Note: the PDK is modified. The flow below ran on ASAP7 with modified .lib files, in which the cells' delays, pin capacitances and power were randomly rescaled. The results are therefore not those of the original ASAP7. The other PDK files (.lef, .gds, wire RC) are unchanged.

`src/rtl/xadc_pkg.sv`:
```
// Shared types and constants for the XADC temperature sampler.
package xadc_pkg;

    typedef enum logic [2:0] {
        IDLE,
        REQ,
        WAIT_RDY,
        ACCUM,
        DONE
    } sampler_state_t;

    localparam logic [6:0]  XADC_ADDR_TEMP   = 7'h00;
    localparam logic [6:0]  XADC_ADDR_VCCINT = 7'h01;
    localparam int unsigned XADC_CODE_W      = 12;

    // Burst period in clock cycles; simulation builds use a short fixed period.
    function automatic int unsigned period_cycles(input int unsigned clk_hz,
                                                  input int unsigned period_us,
                                                  input bit          sim,
                                                  input int unsigned sim_cyc);
        return sim ? sim_cyc : (clk_hz / 1_000_000) * period_us;
    endfunction

endpackage

```
`src/rtl/xadc_temp_sampler_tick_gen.sv`:
```
// Periodic one-cycle tick for continuous-mode bursts.
module tick_gen #(
    parameter int unsigned PERIOD_CYC = 100
) (
    input  logic clk,
    input  logic reset,
    input  logic en,
    output logic tick
);

    localparam int unsigned      CNT_W = (PERIOD_CYC > 1) ? $clog2(PERIOD_CYC) : 1;
    localparam logic [CNT_W-1:0] LAST  = CNT_W'(PERIOD_CYC - 1);

    logic [CNT_W-1:0] cnt_q;

    // Count while enabled and wrap at the period; park at zero when disabled.
    always_ff @(posedge clk) begin
        if (reset || !en) begin
            cnt_q <= '0;
        end else if (cnt_q == LAST) begin
            cnt_q <= '0;
        end else begin
            cnt_q <= cnt_q + CNT_W'(1);
        end
    end

    assign tick = en && (cnt_q == LAST);

endmodule

```
`src/rtl/xadc_temp_sampler.sv`:
```
// XADC DRP temperature sampler: reads the temperature register in bursts of
// 2^AVG_LOG2 samples and presents the truncated average to TempSensor.
module xadc_temp_sampler
    import xadc_pkg::*;
#(
    parameter int unsigned CLK_HZ           = 10_000_000,
    parameter int unsigned Simulacion       = 0,
    parameter int unsigned SAMPLE_PERIOD_US = 1000,
    parameter int unsigned SIM_PERIOD_CYC   = 100,
    parameter int unsigned AVG_LOG2         = 3,   // legal range 0..4
    parameter logic [6:0]  DRP_ADDR         = XADC_ADDR_TEMP,
    parameter int unsigned TIMEOUT_CYC      = 255
) (
    input  logic        clk,
    input  logic        reset,
    input  logic        start_i,
    input  logic        cont_en_i,
    output logic [6:0]  drp_daddr_o,
    output logic        drp_den_o,
    output logic        drp_dwe_o,
    output logic [15:0] drp_di_o,
    input  logic [15:0] drp_do_i,
    input  logic        drp_drdy_i,
    output logic [11:0] temp_raw_o,
    output logic        temp_valid_o,
    output logic        busy_o,
    output logic        done_o,
    output logic        err_timeout_o
);

    localparam int unsigned PERIOD_CYC =
        period_cycles(CLK_HZ, SAMPLE_PERIOD_US, Simulacion != 0, SIM_PERIOD_CYC);
    localparam int unsigned      SUM_W     = XADC_CODE_W + AVG_LOG2;
    localparam int unsigned      CNT_W     = AVG_LOG2 + 1;
    localparam logic [CNT_W-1:0] N_SAMPLES = CNT_W'(1 << AVG_LOG2);
    localparam int unsigned      WAIT_W    = $clog2(TIMEOUT_CYC + 1);
    localparam logic [WAIT_W-1:0] WAIT_LAST = WAIT_W'(TIMEOUT_CYC - 1);

    sampler_state_t         state_q;
    logic [SUM_W-1:0]       sum_q;
    logic [CNT_W-1:0]       cnt_q;
    logic [CNT_W-1:0]       cnt_inc;
    logic [WAIT_W-1:0]      wait_q;
    logic [XADC_CODE_W-1:0] sample_q;
    logic [6:0]             daddr_q;
    logic                   den_q;
    logic [11:0]            raw_q;
    logic                   valid_q;
    logic                   busy_q;
    logic                   done_q;
    logic                   err_q;
    logic                   tick;
    logic                   trigger;

    tick_gen #(
        .PERIOD_CYC (PERIOD_CYC)
    ) u_tick_gen (
        .clk   (clk),
        .reset (reset),
        .en    (cont_en_i),
        .tick  (tick)
    );

    // Start and tick landing together still form a single trigger.
    assign trigger = start_i || tick;
    assign cnt_inc = cnt_q + CNT_W'(1);

    // Burst sequencer; every output is a register written here.
    always_ff @(posedge clk) begin
        if (reset) begin
            state_q  <= IDLE;
            sum_q    <= '0;
            cnt_q    <= '0;
            wait_q   <= '0;
            sample_q <= '0;
            daddr_q  <= DRP_ADDR;
            den_q    <= 1'b0;
            raw_q    <= '0;
            valid_q  <= 1'b0;
            busy_q   <= 1'b0;
            done_q   <= 1'b0;
            err_q    <= 1'b0;
        end else begin
            den_q   <= 1'b0;
            valid_q <= 1'b0;
            case (state_q)
                IDLE: begin
                    if (trigger) begin
                        state_q <= REQ;
                        den_q   <= 1'b1;
                        sum_q   <= '0;
                        cnt_q   <= '0;
                        done_q  <= 1'b0;
                        busy_q  <= 1'b1;
                    end
                end
                REQ: begin
                    // drdy coinciding with den is deliberately not looked at here.
                    state_q <= WAIT_RDY;
                    wait_q  <= '0;
                end
                WAIT_RDY: begin
                    if (drp_drdy_i) begin
                        sample_q <= drp_do_i[15:4];
                        state_q  <= ACCUM;
                    end else if (wait_q == WAIT_LAST) begin
                        // Abandon the burst; temp_raw_o keeps the last good average.
                        err_q   <= 1'b1;
                        busy_q  <= 1'b0;
                        state_q <= IDLE;
                    end else begin
                        wait_q <= wait_q + WAIT_W'(1);
                    end
                end
                ACCUM: begin
                    sum_q <= sum_q + SUM_W'(sample_q);
                    cnt_q <= cnt_inc;
                    if (cnt_inc == N_SAMPLES) begin
                        state_q <= DONE;
                    end else begin
                        state_q <= REQ;
                        den_q   <= 1'b1;
                    end
                end
                DONE: begin
                    raw_q   <= XADC_CODE_W'(sum_q >> AVG_LOG2);
                    valid_q <= 1'b1;
                    done_q  <= 1'b1;
                    busy_q  <= 1'b0;
                    state_q <= IDLE;
                end
                default: begin
                    state_q <= IDLE;
                    busy_q  <= 1'b0;
                end
            endcase
        end
    end

    assign drp_daddr_o   = daddr_q;
    assign drp_den_o     = den_q;
    assign drp_dwe_o     = 1'b0;
    assign drp_di_o      = 16'h0000;
    assign temp_raw_o    = raw_q;
    assign temp_valid_o  = valid_q;
    assign busy_o        = busy_q;
    assign done_o        = done_q;
    assign err_timeout_o = err_q;

endmodule

```
`config.mk`:
```
export PLATFORM = asap7
export DESIGN_NAME = xadc_temp_sampler
export DESIGN_NICKNAME = d
export VERILOG_FILES = /design/src/rtl/xadc_pkg.sv /design/src/rtl/xadc_temp_sampler_tick_gen.sv /design/src/rtl/xadc_temp_sampler.sv
export SDC_FILE = /design/constraint.sdc
export NUM_CORES = 1
export LEC_CHECK = 0
export BC_NLDM_LIB_FILES = /design/modified/asap7sc7p5t_AO_RVT_FF_nldm_211120.lib /design/modified/asap7sc7p5t_INVBUF_RVT_FF_nldm_220122.lib /design/modified/asap7sc7p5t_OA_RVT_FF_nldm_211120.lib /design/modified/asap7sc7p5t_SIMPLE_RVT_FF_nldm_211120.lib /design/modified/asap7sc7p5t_SEQ_RVT_FF_nldm_220123.lib
export BUFFER_PORTS_ARGS = -buffer_cell BUFx2_ASAP7_75t_R
export CAP_MARGIN = 20
export CORE_MARGIN = 1
export CORE_UTILIZATION = 59
export CORNER = BC
export DETAILED_ROUTE_END_ITERATION = 7
export PLACE_DENSITY = 0.88
export SYNTH_ARGS = -nofsm -noshare
export SYNTH_HDL_FRONTEND = slang
export SYNTH_SLANG_ARGS = --single-unit
```
`constraint.sdc`:
```
# times in ps, capacitances in fF
create_clock -name clk -period 460 [get_ports clk]
set_input_delay 92 -clock clk [delete_from_list [all_inputs] [get_ports clk]]
set_output_delay 92 -clock clk [all_outputs]
set_load 2 [all_outputs]
```
`asap7_excerpts/config.mk`:
```
# Some lines of asap7/config.mk
# A value set with ?= is a default, which the design's own settings replace.
export DONT_USE_CELLS          = *x1p*_ASAP7* *xp*_ASAP7*
export DONT_USE_CELLS          += SDF* ICG*
export IO_PLACER_H             ?= M4
export IO_PLACER_V             ?= M5
export PLACE_DENSITY ?= 0.60
export MIN_ROUTING_LAYER       ?= M2
export MIN_CLK_ROUTING_LAYER   ?= M4
export MAX_ROUTING_LAYER       ?= M7
```
`asap7_excerpts/tech.lef`:
```
# Some lines of asap7/lef/asap7_tech_1x_201209.lef
LAYER M1
  TYPE ROUTING ;
  DIRECTION VERTICAL ;
  PITCH 0.036 ;
  WIDTH 0.018 ;
END M1
LAYER M2
  TYPE ROUTING ;
  DIRECTION HORIZONTAL ;
  WIDTH 0.018 ;
  PITCH 0.045 0.036 ;
END M2
LAYER M3
  TYPE ROUTING ;
  DIRECTION VERTICAL ;
  PITCH 0.036 ;
  WIDTH 0.018 ;
END M3
LAYER M4
  TYPE ROUTING ;
  DIRECTION HORIZONTAL ;
  PITCH 0.048 ;
  WIDTH 0.024 ;
END M4
LAYER M5
  TYPE ROUTING ;
  DIRECTION VERTICAL ;
  PITCH 0.048 ;
  WIDTH 0.024 ;
END M5
LAYER M6
  TYPE ROUTING ;
  DIRECTION HORIZONTAL ;
  PITCH 0.064 ;
  WIDTH 0.032 ;
END M6
LAYER M7
  TYPE ROUTING ;
  DIRECTION VERTICAL ;
  PITCH 0.064 ;
  WIDTH 0.032 ;
  TYPE ROUTING ;
  DIRECTION VERTICAL ;
END M7
# Some lines of asap7/lef/asap7sc7p5t_28_R_1x_220121a.lef
SITE asap7sc7p5t
  CLASS CORE ;
  SIZE 0.054 BY 0.270 ;
END asap7sc7p5t
```
`asap7_excerpts/setRC.tcl`:
```
# Some lines of asap7/setRC.tcl
# kohm/um and fF/um, for estimates until the routed wires are extracted.
set_layer_rc -layer M2 -resistance 4.62311E-02 -capacitance 1.84542E-01
set_layer_rc -layer M3 -resistance 3.63251E-02 -capacitance 1.53955E-01
set_layer_rc -layer M4 -resistance 2.03083E-02 -capacitance 1.89434E-01
set_layer_rc -layer M5 -resistance 1.93005E-02 -capacitance 1.71593E-01
set_layer_rc -layer M6 -resistance 1.18619E-02 -capacitance 1.76146E-01
set_layer_rc -layer M7 -resistance 1.25311E-02 -capacitance 1.47030E-01
set_wire_rc -signal -resistance 3.23151E-02 -capacitance 1.73323E-01
set_wire_rc -clock -resistance 5.13971E-02 -capacitance 1.44549E-01
```
`asap7_excerpts/modified/cells.lib`:
```
/* Modified .lib (not the original ASAP7 values) */
/* An excerpt, not the whole library; the values are the modified ones that the flow read. Cells:
   for some kinds of gate, the type with the most instances after synthesis of the first run. Some
   cells of the worst setup path after synthesis of the first run are included. Delay tables are
   given for some arcs of that path, cut to the rows and columns near its slews and loads. The other
   tables are samples, cut to their first index points. All files have the units and conditions of
   the first. Everything else is left out. */
/* /design/modified/asap7sc7p5t_AO_RVT_FF_nldm_211120.lib (modified) */
library (asap7sc7p5t_AO_RVT_FF_nldm_211120) {
  delay_model : table_lookup;
  capacitive_load_unit (1,ff);
  leakage_power_unit : "1pW";
  time_unit : "1ps";
  voltage_unit : "1V";
  input_threshold_pct_fall : 50;
  input_threshold_pct_rise : 50;
  nom_voltage : 0.77;
  output_threshold_pct_fall : 50;
  output_threshold_pct_rise : 50;
  slew_lower_threshold_pct_fall : 10;
  slew_lower_threshold_pct_rise : 10;
  slew_upper_threshold_pct_fall : 90;
  slew_upper_threshold_pct_rise : 90;
  lu_table_template (delay_template_7x7_x1) {
    variable_1 : input_net_transition;
    variable_2 : total_output_net_capacitance;
  }
  cell (AO21x1_ASAP7_75t_R) {
    area : 0.08748;
    leakage_power () {
      value : 151.728;
    }
    pin (Y) {
      direction : output;
      function : "(A1 * A2) + (B)";
      max_capacitance : 46.08;
      timing () {
        related_pin : "A1";
        timing_sense : positive_unate;
        timing_type : combinational;
        cell_rise (delay_template_7x7_x1) {
          index_1 ("5, 10");
          index_2 ("0.72, 1.44");
          values ( \
            "22.0268, 26.0903", \
            "23.5952, 27.6653" \
          );
        }
      }
    }
    pin (A1) {
      direction : input;
      capacitance : 0.607608;
    }
    pin (A2) {
      direction : input;
      capacitance : 0.62149;
    }
    pin (B) {
      direction : input;
      capacitance : 0.621774;
    }
  }
}
/* /design/modified/asap7sc7p5t_INVBUF_RVT_FF_nldm_220122.lib (modified) */
library (asap7sc7p5t_INVBUF_RVT_FF_nldm_211120) {
  lu_table_template (delay_template_7x7_x1) {
    variable_1 : input_net_transition;
    variable_2 : total_output_net_capacitance;
  }
  cell (BUFx2_ASAP7_75t_R) {
    area : 0.0729;
    leakage_power () {
      value : 180.046;
    }
    pin (Y) {
      direction : output;
      function : "A";
      max_capacitance : 92.16;
      timing () {
        related_pin : "A";
        timing_sense : positive_unate;
        timing_type : combinational;
        cell_rise (delay_template_7x7_x1) {
          index_1 ("5, 10");
          index_2 ("1.44, 2.88");
          values ( \
            "13.218, 15.6002", \
            "14.8063, 17.1824" \
          );
        }
      }
    }
    pin (A) {
      direction : input;
      capacitance : 0.54819;
    }
  }
  cell (INVx1_ASAP7_75t_R) {
    area : 0.04374;
    leakage_power () {
      value : 42.0749;
    }
    pin (Y) {
      direction : output;
      function : "!A";
      max_capacitance : 46.08;
      timing () {
        related_pin : "A";
        timing_sense : negative_unate;
        timing_type : combinational;
        cell_rise (delay_template_7x7_x1) {
          index_1 ("5, 10, 20");
          index_2 ("0.72, 1.44, 2.88");
          values ( \
            "7.77357, 10.7294, 16.5173", \
            "9.98574, 13.2463, 19.0082", \
            "13.1164, 17.4474, 24.2722" \
          );
        }
      }
    }
    pin (A) {
      direction : input;
      capacitance : 0.731576;
    }
  }
}
/* /design/modified/asap7sc7p5t_OA_RVT_FF_nldm_211120.lib (modified) */
library (asap7sc7p5t_OA_RVT_FF_nldm_211120) {
  lu_table_template (delay_template_7x7_x1) {
    variable_1 : input_net_transition;
    variable_2 : total_output_net_capacitance;
  }
  power_lut_template (power_template_7x7_x1) {
    variable_1 : input_transition_time;
    variable_2 : total_output_net_capacitance;
  }
  cell (OA211x2_ASAP7_75t_R) {
    area : 0.11664;
    leakage_power () {
      value : 140.634;
    }
    pin (Y) {
      direction : output;
      function : "(A1 * B * C) + (A2 * B * C)";
      max_capacitance : 92.16;
      timing () {
        related_pin : "A1";
        timing_sense : positive_unate;
        timing_type : combinational;
        cell_rise (delay_template_7x7_x1) {
          index_1 ("5, 10");
          index_2 ("1.44, 2.88, 5.76");
          values ( \
            "18.9718, 21.7986, 26.4674", \
            "20.3631, 23.0961, 27.7874" \
          );
        }
      }
      internal_power () {
        related_pin : "C";
        when : "(!A1 * A2 * B)";
        rise_power (power_template_7x7_x1) {
          index_1 ("5, 10");
          index_2 ("1.44, 2.88, 5.76");
          values ( \
            "0.237034, 0.24323, 0.252767", \
            "0.234835, 0.240822, 0.250442" \
          );
        }
      }
    }
    pin (A1) {
      direction : input;
      capacitance : 0.589871;
    }
    pin (A2) {
      direction : input;
      capacitance : 0.621757;
    }
    pin (B) {
      direction : input;
      capacitance : 0.476349;
    }
    pin (C) {
      direction : input;
      capacitance : 0.487514;
    }
  }
}
/* /design/modified/asap7sc7p5t_SIMPLE_RVT_FF_nldm_211120.lib (modified) */
library (asap7sc7p5t_SIMPLE_RVT_FF_nldm_250407) {
  lu_table_template (delay_template_7x7) {
    variable_1 : input_net_transition;
    variable_2 : total_output_net_capacitance;
  }
  power_lut_template (power_template_7x7) {
    variable_1 : input_transition_time;
    variable_2 : total_output_net_capacitance;
  }
  cell (AND3x1_ASAP7_75t_R) {
    area : 0.08748;
    cell_leakage_power : 105.106;
    leakage_power () {
      value : 105.106;
    }
    pin (Y) {
      direction : output;
      function : "(A * B * C)";
      max_capacitance : 46.08;
    }
    pin (A) {
      direction : input;
      capacitance : 0.535724;
    }
    pin (B) {
      direction : input;
      capacitance : 0.502207;
    }
    pin (C) {
      direction : input;
      capacitance : 0.529242;
    }
  }
  cell (AND3x2_ASAP7_75t_R) {
    area : 0.10206;
    pin (Y) {
      direction : output;
      function : "(A * B * C)";
      max_capacitance : 92.16;
      timing () {
        related_pin : "B";
        timing_sense : positive_unate;
        timing_type : combinational;
        cell_fall (delay_template_7x7) {
          index_1 ("10, 20");
          index_2 ("1.44, 2.88, 5.76");
          values ( \
            "19.8043, 22.7478, 27.8802", \
            "24.103, 27.0694, 32.2242" \
          );
        }
      }
    }
    pin (A) {
      direction : input;
      capacitance : 0.536383;
    }
    pin (B) {
      direction : input;
      capacitance : 0.502115;
    }
    pin (C) {
      direction : input;
      capacitance : 0.529325;
    }
  }
  cell (MAJx2_ASAP7_75t_R) {
    area : 0.13122;
    cell_leakage_power : 181.365;
    leakage_power () {
      value : 181.365;
    }
    pin (Y) {
      direction : output;
      function : "(A * B) + (A * C) + (B * C)";
      max_capacitance : 92.16;
      timing () {
        related_pin : "A";
        timing_sense : positive_unate;
        timing_type : combinational;
        cell_rise (delay_template_7x7) {
          index_1 ("5, 10");
          index_2 ("1.44, 2.88");
          values ( \
            "20.5973, 23.784", \
            "22.3875, 25.5692" \
          );
        }
      }
    }
    pin (A) {
      direction : input;
      capacitance : 0.561076;
    }
    pin (B) {
      direction : input;
      capacitance : 1.06309;
    }
    pin (C) {
      direction : input;
      capacitance : 0.915501;
    }
  }
  cell (NAND2x1_ASAP7_75t_R) {
    area : 0.08748;
    cell_leakage_power : 110.995;
    leakage_power () {
      value : 110.995;
    }
    pin (Y) {
      direction : output;
      function : "(!A) + (!B)";
      max_capacitance : 46.08;
      timing () {
        related_pin : "A";
        timing_sense : negative_unate;
        timing_type : combinational;
        cell_rise (delay_template_7x7) {
          index_1 ("5, 10, 20");
          index_2 ("0.72, 1.44");
          values ( \
            "9.53858, 12.0014", \
            "11.5546, 14.0321", \
            "15.122, 18.0698" \
          );
        }
      }
      internal_power () {
        related_pin : "B";
        rise_power (power_template_7x7) {
          index_1 ("5, 10, 20");
          index_2 ("0.72, 1.44");
          values ( \
            "0.230503, 0.252014", \
            "0.210232, 0.228896", \
            "0.203066, 0.214231" \
          );
        }
      }
    }
    pin (A) {
      direction : input;
      capacitance : 1.00345;
    }
    pin (B) {
      direction : input;
      capacitance : 1.00491;
    }
  }
  cell (NOR2x1_ASAP7_75t_R) {
    area : 0.08748;
    cell_leakage_power : 75.6903;
    leakage_power () {
      value : 75.6903;
    }
    pin (Y) {
      direction : output;
      function : "(!A * !B)";
      max_capacitance : 46.08;
      timing () {
        related_pin : "A";
        timing_sense : negative_unate;
        timing_type : combinational;
        cell_rise (delay_template_7x7) {
          index_1 ("5, 10");
          index_2 ("0.72, 1.44");
          values ( \
            "8.30596, 10.6185", \
            "9.79789, 12.1842" \
          );
        }
      }
    }
    pin (A) {
      direction : input;
      capacitance : 1.19838;
    }
    pin (B) {
      direction : input;
      capacitance : 1.21461;
    }
  }
  cell (OR2x6_ASAP7_75t_R) {
    area : 0.17496;
    pin (Y) {
      direction : output;
      function : "(A) + (B)";
      max_capacitance : 184.32;
      timing () {
        related_pin : "B";
        timing_sense : positive_unate;
        timing_type : combinational;
        cell_fall (delay_template_7x7) {
          index_1 ("10, 20, 40");
          index_2 ("2.88, 5.76, 11.52");
          values ( \
            "35.2516, 38.8845, 44.7955", \
            "39.4358, 43.0603, 48.9587", \
            "46.3322, 50.0609, 56.0684" \
          );
        }
      }
    }
    pin (A) {
      direction : input;
      capacitance : 1.00166;
    }
    pin (B) {
      direction : input;
      capacitance : 0.997389;
    }
  }
  cell (OR3x1_ASAP7_75t_R) {
    area : 0.08748;
    cell_leakage_power : 130.324;
    leakage_power () {
      value : 130.324;
    }
    pin (Y) {
      direction : output;
      function : "(A) + (B) + (C)";
      max_capacitance : 46.08;
    }
    pin (A) {
      direction : input;
      capacitance : 0.588326;
    }
    pin (B) {
      direction : input;
      capacitance : 0.551868;
    }
    pin (C) {
      direction : input;
      capacitance : 0.581641;
    }
  }
  cell (OR5x1_ASAP7_75t_R) {
    area : 0.11664;
    pin (Y) {
      direction : output;
      function : "(A) + (B) + (C) + (D) + (E)";
      max_capacitance : 46.08;
      timing () {
        related_pin : "B";
        timing_sense : positive_unate;
        timing_type : combinational;
        cell_fall (delay_template_7x7) {
          index_1 ("10, 20, 40");
          index_2 ("2.88, 5.76");
          values ( \
            "66.4195, 81.7063", \
            "70.1251, 85.4442", \
            "77.5741, 92.9389" \
          );
        }
      }
    }
    pin (A) {
      direction : input;
      capacitance : 0.510606;
    }
    pin (B) {
      direction : input;
      capacitance : 0.47023;
    }
    pin (C) {
      direction : input;
      capacitance : 0.468427;
    }
    pin (D) {
      direction : input;
      capacitance : 0.468792;
    }
    pin (E) {
      direction : input;
      capacitance : 0.505484;
    }
  }
  cell (TIELOx1_ASAP7_75t_R) {
    area : 0.04374;
    cell_leakage_power : 3.37191;
    leakage_power () {
      value : 3.37191;
    }
    pin (L) {
      direction : output;
      function : "0";
    }
  }
  cell (XOR2x2_ASAP7_75t_R) {
    area : 0.16038;
    cell_leakage_power : 252.352;
    leakage_power () {
      value : 252.352;
    }
    pin (Y) {
      direction : output;
      function : "(A * !B) + (!A * B)";
      max_capacitance : 92.16;
      timing () {
        related_pin : "A";
        timing_sense : non_unate;
        timing_type : combinational;
        cell_rise (delay_template_7x7) {
          index_1 ("5, 10, 20");
          index_2 ("1.44, 2.88, 5.76");
          values ( \
            "34.5022, 38.3636, 44.9369", \
            "36.6938, 40.5614, 47.1333", \
            "40.5054, 44.3762, 50.9523" \
          );
        }
      }
    }
    pin (A) {
      direction : input;
      capacitance : 0.85641;
    }
    pin (B) {
      direction : input;
      capacitance : 0.930296;
    }
  }
}
/* /design/modified/asap7sc7p5t_SEQ_RVT_FF_nldm_220123.lib (modified) */
library (asap7sc7p5t_SEQ_RVT_FF_nldm_220123) {
  lu_table_template (delay_template_7x7) {
    variable_1 : input_net_transition;
    variable_2 : total_output_net_capacitance;
  }
  power_lut_template (passive_power_template_7x1) {
    variable_1 : input_transition_time;
  }
  cell (DFFHQNx1_ASAP7_75t_R) {
    area : 0.2916;
    leakage_power () {
      value : 233.582;
    }
    pin (QN) {
      direction : output;
      function : "IQN";
      max_capacitance : 46.08;
      timing () {
        related_pin : "CLK";
        timing_sense : non_unate;
        timing_type : rising_edge;
        cell_fall (delay_template_7x7) {
          index_1 ("5, 10");
          index_2 ("2.88, 5.76");
          values ( \
            "42.8125, 51.9383", \
            "44.3879, 53.5126" \
          );
        }
      }
    }
    pin (CLK) {
      direction : input;
      capacitance : 0.579431;
      internal_power () {
        when : "(!D * !QN)";
        fall_power (passive_power_template_7x1) {
          index_1 ("5, 10");
          values ( \
            "0.781034, 0.774729" \
          );
        }
      }
    }
    pin (D) {
      direction : input;
      capacitance : 0.689698;
    }
    ff (IQN,IQNN) {
      clocked_on : "CLK";
      next_state : "!D";
    }
  }
}
```
(results with the modified .lib)
Cells and area after synthesis of the first run, for the excerpt's cell types
{"cell_type": "DFFHQNx1", "count": 73, "total_area_um2": 21.287}
{"cell_type": "INVx1", "count": 51, "total_area_um2": 2.231}
{"cell_type": "NAND2x1", "count": 50, "total_area_um2": 4.374}
{"cell_type": "BUFx2", "count": 49, "total_area_um2": 3.572}
{"cell_type": "AO21x1", "count": 32, "total_area_um2": 2.799}
{"cell_type": "OA211x2", "count": 31, "total_area_um2": 3.616}
{"cell_type": "OR3x1", "count": 29, "total_area_um2": 2.537}
{"cell_type": "AND3x1", "count": 25, "total_area_um2": 2.187}
{"cell_type": "NOR2x1", "count": 15, "total_area_um2": 1.312}
{"cell_type": "XOR2x2", "count": 14, "total_area_um2": 2.245}
{"cell_type": "MAJx2", "count": 8, "total_area_um2": 1.050}
{"cell_type": "OR5x1", "count": 3, "total_area_um2": 0.350}
{"cell_type": "OR2x6", "count": 1, "total_area_um2": 0.175}
{"cell_type": "AND3x2", "count": 1, "total_area_um2": 0.102}
{"cell_type": "TIELOx1", "count": 1, "total_area_um2": 0.044}
{"cell_type": "other types (23)", "count": 117, "total_area_um2": 14.638}
{"cell_type": "total", "count": 500, "total_area_um2": 62.519}

Slew, load and delay along the worst setup path after synthesis of the first run
Ideal clock, no wire load.
{"block": "synth_path_start", "path_type": "reg-to-reg", "launch_clock_arrival_ps": 0.0}
{"cell_type": "DFFHQNx1", "arc": "CLK->QN", "edge_in_out": "rise->fall", "input_transition_ps": 0.0, "fanout": 5, "load_fF": 4.66, "arc_delay_ps": 46.9, "out_arrival_ps": 46.9}
{"cell_type": "OR5x1", "arc": "B->Y", "edge_in_out": "fall->fall", "input_transition_ps": 34.1, "fanout": 5, "load_fF": 3.10, "arc_delay_ps": 76.5, "out_arrival_ps": 123.4}
{"cell_type": "OR5x1", "arc": "E->Y", "edge_in_out": "fall->fall", "input_transition_ps": 43.1, "fanout": 4, "load_fF": 2.59, "arc_delay_ps": 78.7, "out_arrival_ps": 202.1}
{"cell_type": "OR3x1", "arc": "C->Y", "edge_in_out": "fall->fall", "input_transition_ps": 38.5, "fanout": 3, "load_fF": 2.50, "arc_delay_ps": 54.9, "out_arrival_ps": 257.1}
{"cell_type": "OR2x6", "arc": "B->Y", "edge_in_out": "fall->fall", "input_transition_ps": 31.7, "fanout": 5, "load_fF": 4.49, "arc_delay_ps": 45.5, "out_arrival_ps": 302.6}
{"cell_type": "OR3x1", "arc": "C->Y", "edge_in_out": "fall->fall", "input_transition_ps": 17.9, "fanout": 1, "load_fF": 0.49, "arc_delay_ps": 38.1, "out_arrival_ps": 340.8}
{"cell_type": "AND3x2", "arc": "B->Y", "edge_in_out": "fall->fall", "input_transition_ps": 14.5, "fanout": 1, "load_fF": 0.69, "arc_delay_ps": 20.2, "out_arrival_ps": 360.9}
{"block": "synth_path_end", "t_arrival_ps": 360.9, "t_required_ps": 452.1, "setup_slack_ps": 91.1}

(results with the modified .lib)
==> metrics.yaml, run 1 <==
setup_path:
  cp-end-kind: "flip-flop"
  worstPathArrival_ps: 440
  worstPathRequired_ps: 510
  worstSetupStartpointType: "flip-flop"
  worstSetupPathType: "reg2reg"
  cp_top_family: "simple AND/OR/NAND/NOR gates"
  crit_path_max_fanout: 6
  crit_path_top_delay_cell: "OR5x1"
  cpPeakStageDelay_ps: 82
  crit_chain: "OR5x1, OR5x1, OR3x1, OR2x6, OR3x1, AND3x2"
  crit_buf_inv: 0
power_and_ir_drop:
  leakage_nw: 68.1
  p_sw_mw: 0.144
  power_per_cell_area_nw_per_um2: 7320
  p_int_mw: 0.341
  seq_power_share_pct: 55.6
  ir_drop_uv: 2550
  clockPowerShare_pct: 31.7
  p_comb_share_pct: 12.7
  netSwitchingFraction_pct: 29.7
placed_design:
  place.gp.congestion: 0.560
  place_area_um2: 64.7
  hpwlAfterDp_um: 809
  io_buffer_count: 33
  place_ws_ps: 68.9
floorplan:
  dieArea_um2: 151
  dieWidth_um: 12.3
  ios: 62
  rows: 37
  die_h_um: 12.3
  floorplan.initialDensity_pct: 61.0
  core_area_um2: 102
cts:
  cts_setup_buffers: 0
  clock_latency_ps: 51
  clock_path_buffers: 2
  cts.reportedPaths.clkPinSlew_ps: 33
  clockRootBuffer: "BUFx2"
  cts_made_buffers: 9
  post_cts_resized: 0
  cts_sinks: 73
  cts_tree: "built"
  cts_hold_buffers: 0
  htree_levels: 3
global_route:
  grt_pass1_vias: 4060
  grt_max_degree: 45
  overflow: 0
  grt_pass1_wl_mm: 1.79
  grtUsageTotal_pct: 9.00
layout:
  area.sequential_um2: 21.3
  antenna_cells: 0
  fin_util_pct: 64.6
  fillers: 533
  layout-drive-gt1-share_pct: 32.1
  area_growth_pct: 5.97
  final_nets: 543
  final_area_um2: 66.3
  multi_input_area_um2: 35.2
synth:
  yosys-top-cells-area: "DFFHQNx1 (34%), NAND2x1 (7.0%), OA211x2 (5.8%)"
  syn-cell-area_um2: 62.5
  postSynthCellCount: 500
  yosys-top-cells-count: "DFFHQNx1 (73), INVx1 (51), NAND2x1 (50)"
  ys_warn_count: 1
  synthArstFlopShare_pct: 0
  netlist.area_leader.share_pct: 34.0
  synth-seq-cells: 73
  synth_area_per_cell_um2: 0.125
  yosys.area.top_type: "DFFHQNx1"
  synth-seq-area-share_pct: 34.0
  synth_most_common_cell: "DFFHQNx1"
  synthFlopType: "DFFHQNx1"
  synth.distinct_cells: 38
timing:
  min_period_over_period_pct: 84.8
  slew_violations: 0
  finalSetupViolations: 0
  clock_skew_ps: 4.93
  max_slew_margin_pct: 64.9
  fin_tns_setup_ps: 0
  period_needed_ps: 390
  hold_viol_final: 0
  rsz0062_at_grt: "no"
  max_slew.worst_pin.slew_ps: 112
  max_freq_mhz: 2560
  finalWorstSetupSlack_ps: 69.7
route:
  route.layer.m2.wl_um: 387
  dr.pass1.iters: 4
  m3WireLength_um: 544
  ant_nets: 0
  drt_wl_total_mm: 1.09
  vias_per_cell: 7.14
  wl_m4_um: 118
  drcViolationCount: 0
  via_count: 4282
  drtIter0Drc: 113
  wl_per_cell_um: 1.81
hold_path:
  hold_path_class: "reg2reg"
run:
  cap_violations: 0
run_status:
  status: "finished clean"
routing by layer:
| metal | part of all wire, % | vias to the layer above | global-route usage [%] |
|---|---|---|---|
| M1 | - | 1705 | - |
| M3 | 50 | 240 | 18.8 |
| M6 | 0 | 0 | 0 |
| M2 | 36 | 2292 | 19.1 |
| M7 | 0 | - | 0 |
| M5 | 3.3 | 0 | 2.53 |
| M4 | 11 | 45 | 3.30 |
worst register-to-register path, stage delays in order (launching register included):
cell and delay, ps:
DFFHQNx1 58, OR5x1 82, OR5x1 83, OR3x1 58, OR2x6 48, OR3x1 40, AND3x2 21
power by group through the flow:
| stage | Sequential, mW | Combinational (mW) | Clock, mW |
|---|---|---|---|
| floorplan | 0.277 | 0.0598 | 0 |
| global placement | 0.280 | 0.0602 | 0 |
| detailed placement | 0.280 | 0.0610 | 0 |
| CTS | 0.270 | 0.0612 | 0.154 |
| global route | 0.270 | 0.0645 | 0.162 |
| finish | 0.270 | 0.0617 | 0.154 |
state kept, by name, summed over array words and instances (netlist names):
register and count:
cnt_q 4, sum_q 15, u_tick_gen.cnt_q 14, drp_den_o 1, done_o 1, temp_valid_o 1, wait_q 8, sample_q 12
busy_o 1, temp_raw_o 12, state_q 3, err_timeout_o 1
cell families (layout without fill, tap and decap cells):
kind of cell / count (synthesis) / count (layout) / synth area share (%)
compound gates: 117 / 117 / 22.4
xor+xnor: 23 / 23 / 5.90
fa+ha+maj: 9 / 9 / 2.01
buf+inv: 101 / 104 / 9.51
flops: 73 / 73 / 34.0
other cells: 1 / 24 / 0.0700
simple gates: 176 / 176 / 26.1
cells in the final DEF, fill, tap and decap left out, drive strengths merged, types with 4 or more instances in the layout:
cell type,netlist,final
AND2,17,17
AND3,26,26
AND4,9,9
AO21,32,32
AOI21,11,11
AOI211,5,5
BUF,50,48
DFFHQN,73,73
INV,51,56
MAJ,8,8
NAND2,50,50
NOR2,15,15
NOR3,4,4
OA21,14,14
OA211,31,31
OAI21,10,10
OR2,13,13
OR3,29,29
OR4,5,5
TIELO,1,24
XNOR2,9,9
XOR2,14,14
layout make-up:
class                      count  share of cell area (%)
clock buffer                  11                    1.63
clock inverter                 5                   0.682
inverter                      51                    3.37
multi-input combinational    325                    53.2
sequential                    73                    32.1
tap                           74                    3.26
tie                           24                    1.58
timing repair buffer          37                    4.16
stage by stage:
step	instances	hold slack, ps	total power [mW]
after global placement	584	46.4	0.340
after floorplan	523	44.9	0.337
after CTS	600	48.8	0.485
after global routing	600	50.7	0.497
after detailed placement	584	46.6	0.341
final	600	48.8	0.485
path summary, 6_finish.rpt:
check	to	cells past startpoint	slack, ps	start
worst min register to register	state_q[2]	1	49	cnt_q[3]
worst max register to register	u_tick_gen.cnt_q[13]	6	70	u_tick_gen.cnt_q[0]
worst max-delay path	u_tick_gen.cnt_q[13]	6	70	u_tick_gen.cnt_q[0]
worst min-delay path	state_q[2]	1	49	cnt_q[3]
No activity file was read; power rests on OpenSTA's default activity.
==> run 2: changes to the inputs <==
--- a/config.mk
+++ b/config.mk
@@ -9,10 +9,10 @@
 export BUFFER_PORTS_ARGS = -buffer_cell BUFx2_ASAP7_75t_R
 export CAP_MARGIN = 20
 export CORE_MARGIN = 1
-export CORE_UTILIZATION = 59
+export CORE_UTILIZATION = 53
 export CORNER = BC
 export DETAILED_ROUTE_END_ITERATION = 7
-export PLACE_DENSITY = 0.88
+export PLACE_DENSITY = 0.84
 export SYNTH_ARGS = -nofsm -noshare
 export SYNTH_HDL_FRONTEND = slang
 export SYNTH_SLANG_ARGS = --single-unit
==> constraint.sdc (replaced) <==
# times in ps, capacitances in fF
create_clock -name clk -period 325 [get_ports clk]
set_input_delay 65 -clock clk [delete_from_list [all_inputs] [get_ports clk]]
set_output_delay 65 -clock clk [all_outputs]
set_load 2 [all_outputs]
(results with the modified .lib)
==> metrics.yaml, run 2 (same netlist as run 1, synthesis figures left out) <==
run_status:
  status: "finished, violations left"
  violations: "negative setup slack"
timing:
  min_period_over_period_pct: 102
  max_freq_mhz: 3010
  period_needed_ps: 332
  slew_violations: 0
  clock_skew_ps: 4.09
  finalSetupViolations: 1
  finalWorstSetupSlack_ps: -7.32
  rsz0062_at_grt: "yes"
  hold_viol_final: 0
  max_slew.worst_pin.slew_ps: 111
  max_slew_margin_pct: 65.2
  fin_tns_setup_ps: -7.32
hold_path:
  hold_path_class: "in2reg"
  min_from: "drp_do_i[6]"
  hold_end: "sample_q[2]"
  whs_path_depth: 2
route:
  via_count: 4502
  drt_wl_total_mm: 1.16
  ant_nets: 0
  vias_per_cell: 6.99
  drtIter0Drc: 90
  wl_per_cell_um: 1.80
  drcViolationCount: 0
  dr.pass1.iters: 4
floorplan:
  dieArea_um2: 165
  dieWidth_um: 12.9
  die_h_um: 12.9
  floorplan.initialDensity_pct: 55.0
  rows: 39
  ios: 62
  core_area_um2: 114
setup_path:
  worstPathRequired_ps: 377
  worst_r2r_endpoint: "u_tick_gen.cnt_q[13]"
  cp-end-kind: "flip-flop"
  worstRegToRegCells: 7
  worstSetupStartpointType: "flip-flop"
  r2r_start: "u_tick_gen.cnt_q[4]"
  reg2reg_slack_ps: -7
  worstPathArrival_ps: 385
  worstSetupPathType: "reg2reg"
  crit_path_max_fanout: 5
power_and_ir_drop:
  p_total_mw: 0.713
  clockPowerShare_pct: 33.6
  power_per_cell_area_nw_per_um2: 10100
  leakage_nw: 80.4
  p_comb_share_pct: 13.2
  seq_power_share_pct: 53.2
  netSwitchingFraction_pct: 31.3
  p_sw_mw: 0.223
  ir_drop_uv: 3500
  p_int_mw: 0.489
layout:
  top_register: "sum_q"
  final_nets: 583
  layout-drive-gt1-share_pct: 37.5
  reg_top3: "sum_q x15, u_tick_gen.cnt_q x14"
  area_growth_pct: 12.7
  fillers: 595
  final_cell_mix: "DFFHQNx1 (73), NAND2x1 (50), INVx1 (49)"
  final_common_cell: "DFFHQNx1"
  antenna_cells: 0
  largest_register_ffs: 15
cts:
  clockRootBuffer: "BUFx4"
  clock_path_buffers: 2
  cts.reportedPaths.clkPinSlew_ps: 23
  cts_hold_buffers: 0
  cts_tree: "built"
  cts_made_buffers: 9
  clock_latency_ps: 51
  htree_levels: 3
  cts_sinks: 73
placed_design:
  hpwlAfterDp_um: 867
  place.gp.congestion: 0.554
  io_buffer_count: 33
global_route:
  grtUsageTotal_pct: 8.83
  grt_pass1_vias: 4260
  grt_max_degree: 44
  overflow: 0
  grt_pass1_wl_mm: 1.91
run:
  cap_violations: 0
## run 2: cell types whose count changed in the layout (fill, tap and decap cells not counted), moves of 2 or more
cell / before / now
BUFx3: 4 / 44
BUFx4: 1 / 9
BUFx2: 42 / 33
INVx1: 51 / 49
INVx5: 3 / 1
INVx6: 0 / 2
## run 2: power groups by stage
| stage | sequential, mW | clock (mW) | combinational (mW) |
|---|---|---|---|
| final | 0.379 | 0.240 | 0.0941 |
| after CTS | 0.379 | 0.241 | 0.0934 |
| after floorplan | 0.392 | 0 | 0.0846 |
| after detailed placement | 0.394 | 0 | 0.0931 |
| after global placement | 0.393 | 0 | 0.0918 |
| after global routing | 0.379 | 0.254 | 0.0982 |
## run 2: cell type report
cell class	instances	area, um2	share of cell area [%]
Tap cell	78	2.27	3.23
Multi-Input combinational cell	325	35.3	50.0
Inverter	51	2.26	3.21
Timing Repair Buffer	77	6.25	8.87
Tie cell	24	1.05	1.49
Clock buffer	9	0.919	1.30
Clock inverter	7	1.18	1.68
Sequential cell	73	21.3	30.2
## run 2: routing by layer
metal,vias to the layer above,wire (um),track usage [%]
M6,0,0,0
M2,2396,425,19.3
M7,-,0,0
M1,1785,-,-
M4,52,112,2.44
M3,269,578,17.9
M5,0,40,3.47
## run 2: critical path: stages (launching register included)
cell      delay (ps)
DFFHQNx1          43
OR5x1             61
BUFx3             19
OR5x1             53
OR3x1             51
OR2x6             46
OR3x1             38
AND3x2            20
## run 2: through the flow
| stage | hold slack (ps) | utilization, % | cell area, um2 | setup slack, ps | instances |
|---|---|---|---|---|---|
| after floorplan | 44.9 | - | 63.5 | -39.0 | 523 |
| after global placement | 46.6 | 59.3 | 67.5 | -7.54 | 618 |
| after detailed placement | 46.6 | 59.3 | 67.5 | -10.8 | 618 |
| after CTS | 31.4 | 61.3 | 69.8 | -1.27 | 636 |
| after global routing | 29.4 | 62.0 | 70.5 | -15.1 | 644 |
| final | 32.6 | 62.0 | 70.5 | -7.32 | 644 |
## run 2: timing repair
action	4_1_cts	5_1_grt
pin swaps	3	4
endpoints found under the setup margin	4	4
resized for setup	2	1
setup buffers	2	8
## run 2: worst max path at each step
| stage | startpoint | end | slack [ps] | depth (start not counted) |
|---|---|---|---|---|
| 2_1_floorplan | u_tick_gen.cnt_q[2] | u_tick_gen.cnt_q[13] | -39 | 6 |
| 3_3_place_gp | u_tick_gen.cnt_q[4] | u_tick_gen.cnt_q[13] | -8 | 7 |
| 3_5_place_dp | u_tick_gen.cnt_q[4] | u_tick_gen.cnt_q[13] | -11 | 7 |
| 4_1_cts | sample_q[1] | sum_q[12] | -1 | 8 |
| 5_1_grt | u_tick_gen.cnt_q[4] | u_tick_gen.cnt_q[13] | -15 | 7 |
| 6_report | u_tick_gen.cnt_q[4] | u_tick_gen.cnt_q[13] | -7 | 7 |
==> run 3: changes to the inputs <==
--- a/config.mk
+++ b/config.mk
@@ -5,14 +5,16 @@
 export SDC_FILE = /design/constraint.sdc
 export NUM_CORES = 1
 export LEC_CHECK = 0
+export ABC_AREA = 1
 export BC_NLDM_LIB_FILES = /design/modified/asap7sc7p5t_AO_RVT_FF_nldm_211120.lib /design/modified/asap7sc7p5t_INVBUF_RVT_FF_nldm_220122.lib /design/modified/asap7sc7p5t_OA_RVT_FF_nldm_211120.lib /design/modified/asap7sc7p5t_SIMPLE_RVT_FF_nldm_211120.lib /design/modified/asap7sc7p5t_SEQ_RVT_FF_nldm_220123.lib
 export BUFFER_PORTS_ARGS = -buffer_cell BUFx2_ASAP7_75t_R
 export CAP_MARGIN = 20
 export CORE_MARGIN = 1
-export CORE_UTILIZATION = 53
+export CORE_UTILIZATION = 45
 export CORNER = BC
 export DETAILED_ROUTE_END_ITERATION = 7
-export PLACE_DENSITY = 0.84
+export PLACE_DENSITY = 0.74
 export SYNTH_ARGS = -nofsm -noshare
 export SYNTH_HDL_FRONTEND = slang
 export SYNTH_SLANG_ARGS = --single-unit
+export TNS_END_PERCENT = 100
(results with the modified .lib)
==> metrics.yaml, run 3 <==
run_status:
  status: "finished clean"
power_and_ir_drop:
  p_int_mw: 0.571
  seq_power_share_pct: 48.6
  p_comb_share_pct: 17.6
  netSwitchingFraction_pct: 29.6
  leakage_nw: 68.6
  p_sw_mw: 0.240
  p_total_mw: 0.811
  ir_drop_uv: 2870
  power_per_cell_area_nw_per_um2: 11300
  clockPowerShare_pct: 33.9
layout:
  final_nets: 611
  final_common_cell: "INVx1"
  fin_util_pct: 49.8
  layout-drive-gt1-share_pct: 32.8
  antenna_cells: 0
  top_register: "sum_q"
  final_cell_mix: "INVx1 (89), DFFHQNx1 (73), NAND2x1 (69)"
  largest_register_ffs: 15
  area_growth_pct: 8.02
  final_area_um2: 71.5
  fillers: 781
  instances_no_fill: 682
  reg_top3: "sum_q x15, u_tick_gen.cnt_q x14"
floorplan:
  core_area_um2: 144
  die_h_um: 14.1
  dieArea_um2: 200
  dieWidth_um: 14.1
  ios: 62
  rows: 44
  floorplan.initialDensity_pct: 46.1
setup_path:
  reg2reg_slack_ps: 55
  worstSetupStartpointType: "flip-flop"
  worstPathArrival_ps: 308
  worstPathRequired_ps: 364
  worstSetupPathType: "reg2reg"
  setup.worst_path.start: "u_tick_gen.cnt_q[10]"
  worst_r2r_endpoint: "sum_q[5]"
  cpPeakStageDelay_ps: 66
  crit_path_max_fanout: 15
  endpoint: "sum_q[5]"
  cp-end-kind: "flip-flop"
  worstRegToRegCells: 10
  crit_chain: "INVx5, NAND2x2, NOR2x2, NAND3x2, NOR3x1, OAI21x1, NAND2x2, NOR2x1, OAI21x1, INVx1"
  r2r_start: "u_tick_gen.cnt_q[10]"
  crit_path_top_delay_cell: "DFFHQNx1"
timing:
  fin_hold_ws_ps: 28.0
  max_freq_mhz: 3710
  finalWorstSetupSlack_ps: 55.4
  finalSetupViolations: 0
  max_slew_margin_pct: 64.7
  period_needed_ps: 270
  slew_violations: 0
  rsz0062_at_grt: "no"
  min_period_over_period_pct: 82.9
  max_slew.worst_pin.slew_ps: 113
  hold_viol_final: 0
  clock_skew_ps: 3.14
  fin_tns_setup_ps: 0
global_route:
  grt_max_degree: 30
  grt_pass1_vias: 4014
  grtUsageTotal_pct: 6.75
  overflow: 0
  grt_pass1_wl_mm: 1.73
cts:
  cts_sinks: 73
  cts_hold_buffers: 0
  cts_tree: "built"
  cts.reportedPaths.clkPinSlew_ps: 19
  htree_levels: 3
  clockRootBuffer: "BUFx4"
  cts_setup_buffers: 0
  cts_made_buffers: 9
  clock_path_buffers: 2
  clock_latency_ps: 49
  post_cts_resized: 0
placed_design:
  place_inst: 666
  place_ws_ps: 57.9
  hpwlAfterDp_um: 795
  place_area_um2: 69.3
  io_buffer_count: 33
  place.gp.congestion: 0.530
route:
  ant_nets: 0
  dr.pass1.iters: 3
  drcViolationCount: 0
  m3WireLength_um: 478
  wl_m4_um: 80
  route.layer.m2.wl_um: 405
  drtIter0Drc: 69
  vias_per_cell: 5.99
  wl_per_cell_um: 1.48
  via_count: 4085
  drt_wl_total_mm: 1.01
synth:
  synth_area_per_cell_um2: 0.119
  synth-seq-area-share_pct: 32.2
  synth_most_common_cell: "INVx1"
  yosys-top-cells-count: "INVx1 (90), DFFHQNx1 (73), NAND2x1 (69)"
  synthArstFlopShare_pct: 0
  synthFlopType: "DFFHQNx1"
  ys_warn_count: 1
  netlist.area_leader.share_pct: 32.2
  synth-seq-cells: 73
  postSynthCellCount: 557
  yosys.area.top_type: "DFFHQNx1"
  yosys-top-cells-area: "DFFHQNx1 (32%), NAND2x1 (9.1%), OAI21x1 (7.8%)"
  syn-cell-area_um2: 66.2
  synth.distinct_cells: 40
hold_path:
  min_from: "drp_do_i[6]"
  hold_path_class: "in2reg"
run:
  cap_violations: 0
==> run 3: cell types whose count changed after synthesis, sizes merged, moves of 9 or more <==
cell	previous run	this run
INV	51	112
NOR2	15	59
OAI21	10	44
OR3	29	1
NAND2	50	77
OA21	14	41
AO21	32	7
OA211	31	19
OR2	13	2
AND4	9	0
==> run 3: area by class of cell <==
type	count	area, um2	area share (%)
clock buffer	14	2.08	2.92
clock inverter	2	0.160	0.224
inverter	112	5.35	7.48
timing repair buffer	41	3.11	4.34
tap	88	2.57	3.59
sequential	73	21.3	29.8
tie	24	1.05	1.47
multi-input combinational	328	35.9	50.2
==> run 3: power groups by stage <==
| stage | Clock, mW | Combinational (mW) | Sequential, mW |
|---|---|---|---|
| floorplan | 0 | 0.138 | 0.407 |
| global placement | 0 | 0.141 | 0.408 |
| detailed placement | 0 | 0.143 | 0.408 |
| CTS | 0.278 | 0.143 | 0.394 |
| global route | 0.290 | 0.150 | 0.394 |
| finish | 0.274 | 0.142 | 0.394 |
==> run 3: critical path: cells and delay by family (launching register included) <==
family	cells	cell delay [ps]
flops	1	66
buf+inv	2	25
simple gates	6	127
compound gates	2	33
==> run 3: per-layer routing <==
metal	track usage [%]	part of all wire (%)	up-vias
M4	2.17	8.0	41
M6	0	0	0
M3	13.0	48	159
M2	14.6	40	2136
M1	-	-	1749
M7	0	0	-
M5	3.27	4.3	0
==> run 3: worst min path at each step <==
| stage | depth (start not counted) | slack, ps | to |
|---|---|---|---|
| final | 2 | 28 | sample_q[2] |
| after detailed placement | 2 | 54 | cnt_q[2] |
| after CTS | 2 | 26 | sample_q[2] |
| after global placement | 2 | 53 | cnt_q[2] |
| after global routing | 2 | 24 | sample_q[1] |
| after floorplan | 2 | 52 | u_tick_gen.cnt_q[11] |
==> run 3: cells by family (layout without fill, tap and decap cells) <==
family | after synthesis | after routing | share of synthesized area, %
simple gates | 183 | 183 | 28.6
compound gates | 132 | 132 | 22.4
buf+inv | 155 | 169 | 13.5
other cells | 1 | 24 | 0.0661
fa+ha+maj | 2 | 2 | 0.507
flops | 73 | 73 | 32.2
xor+xnor | 11 | 11 | 2.67
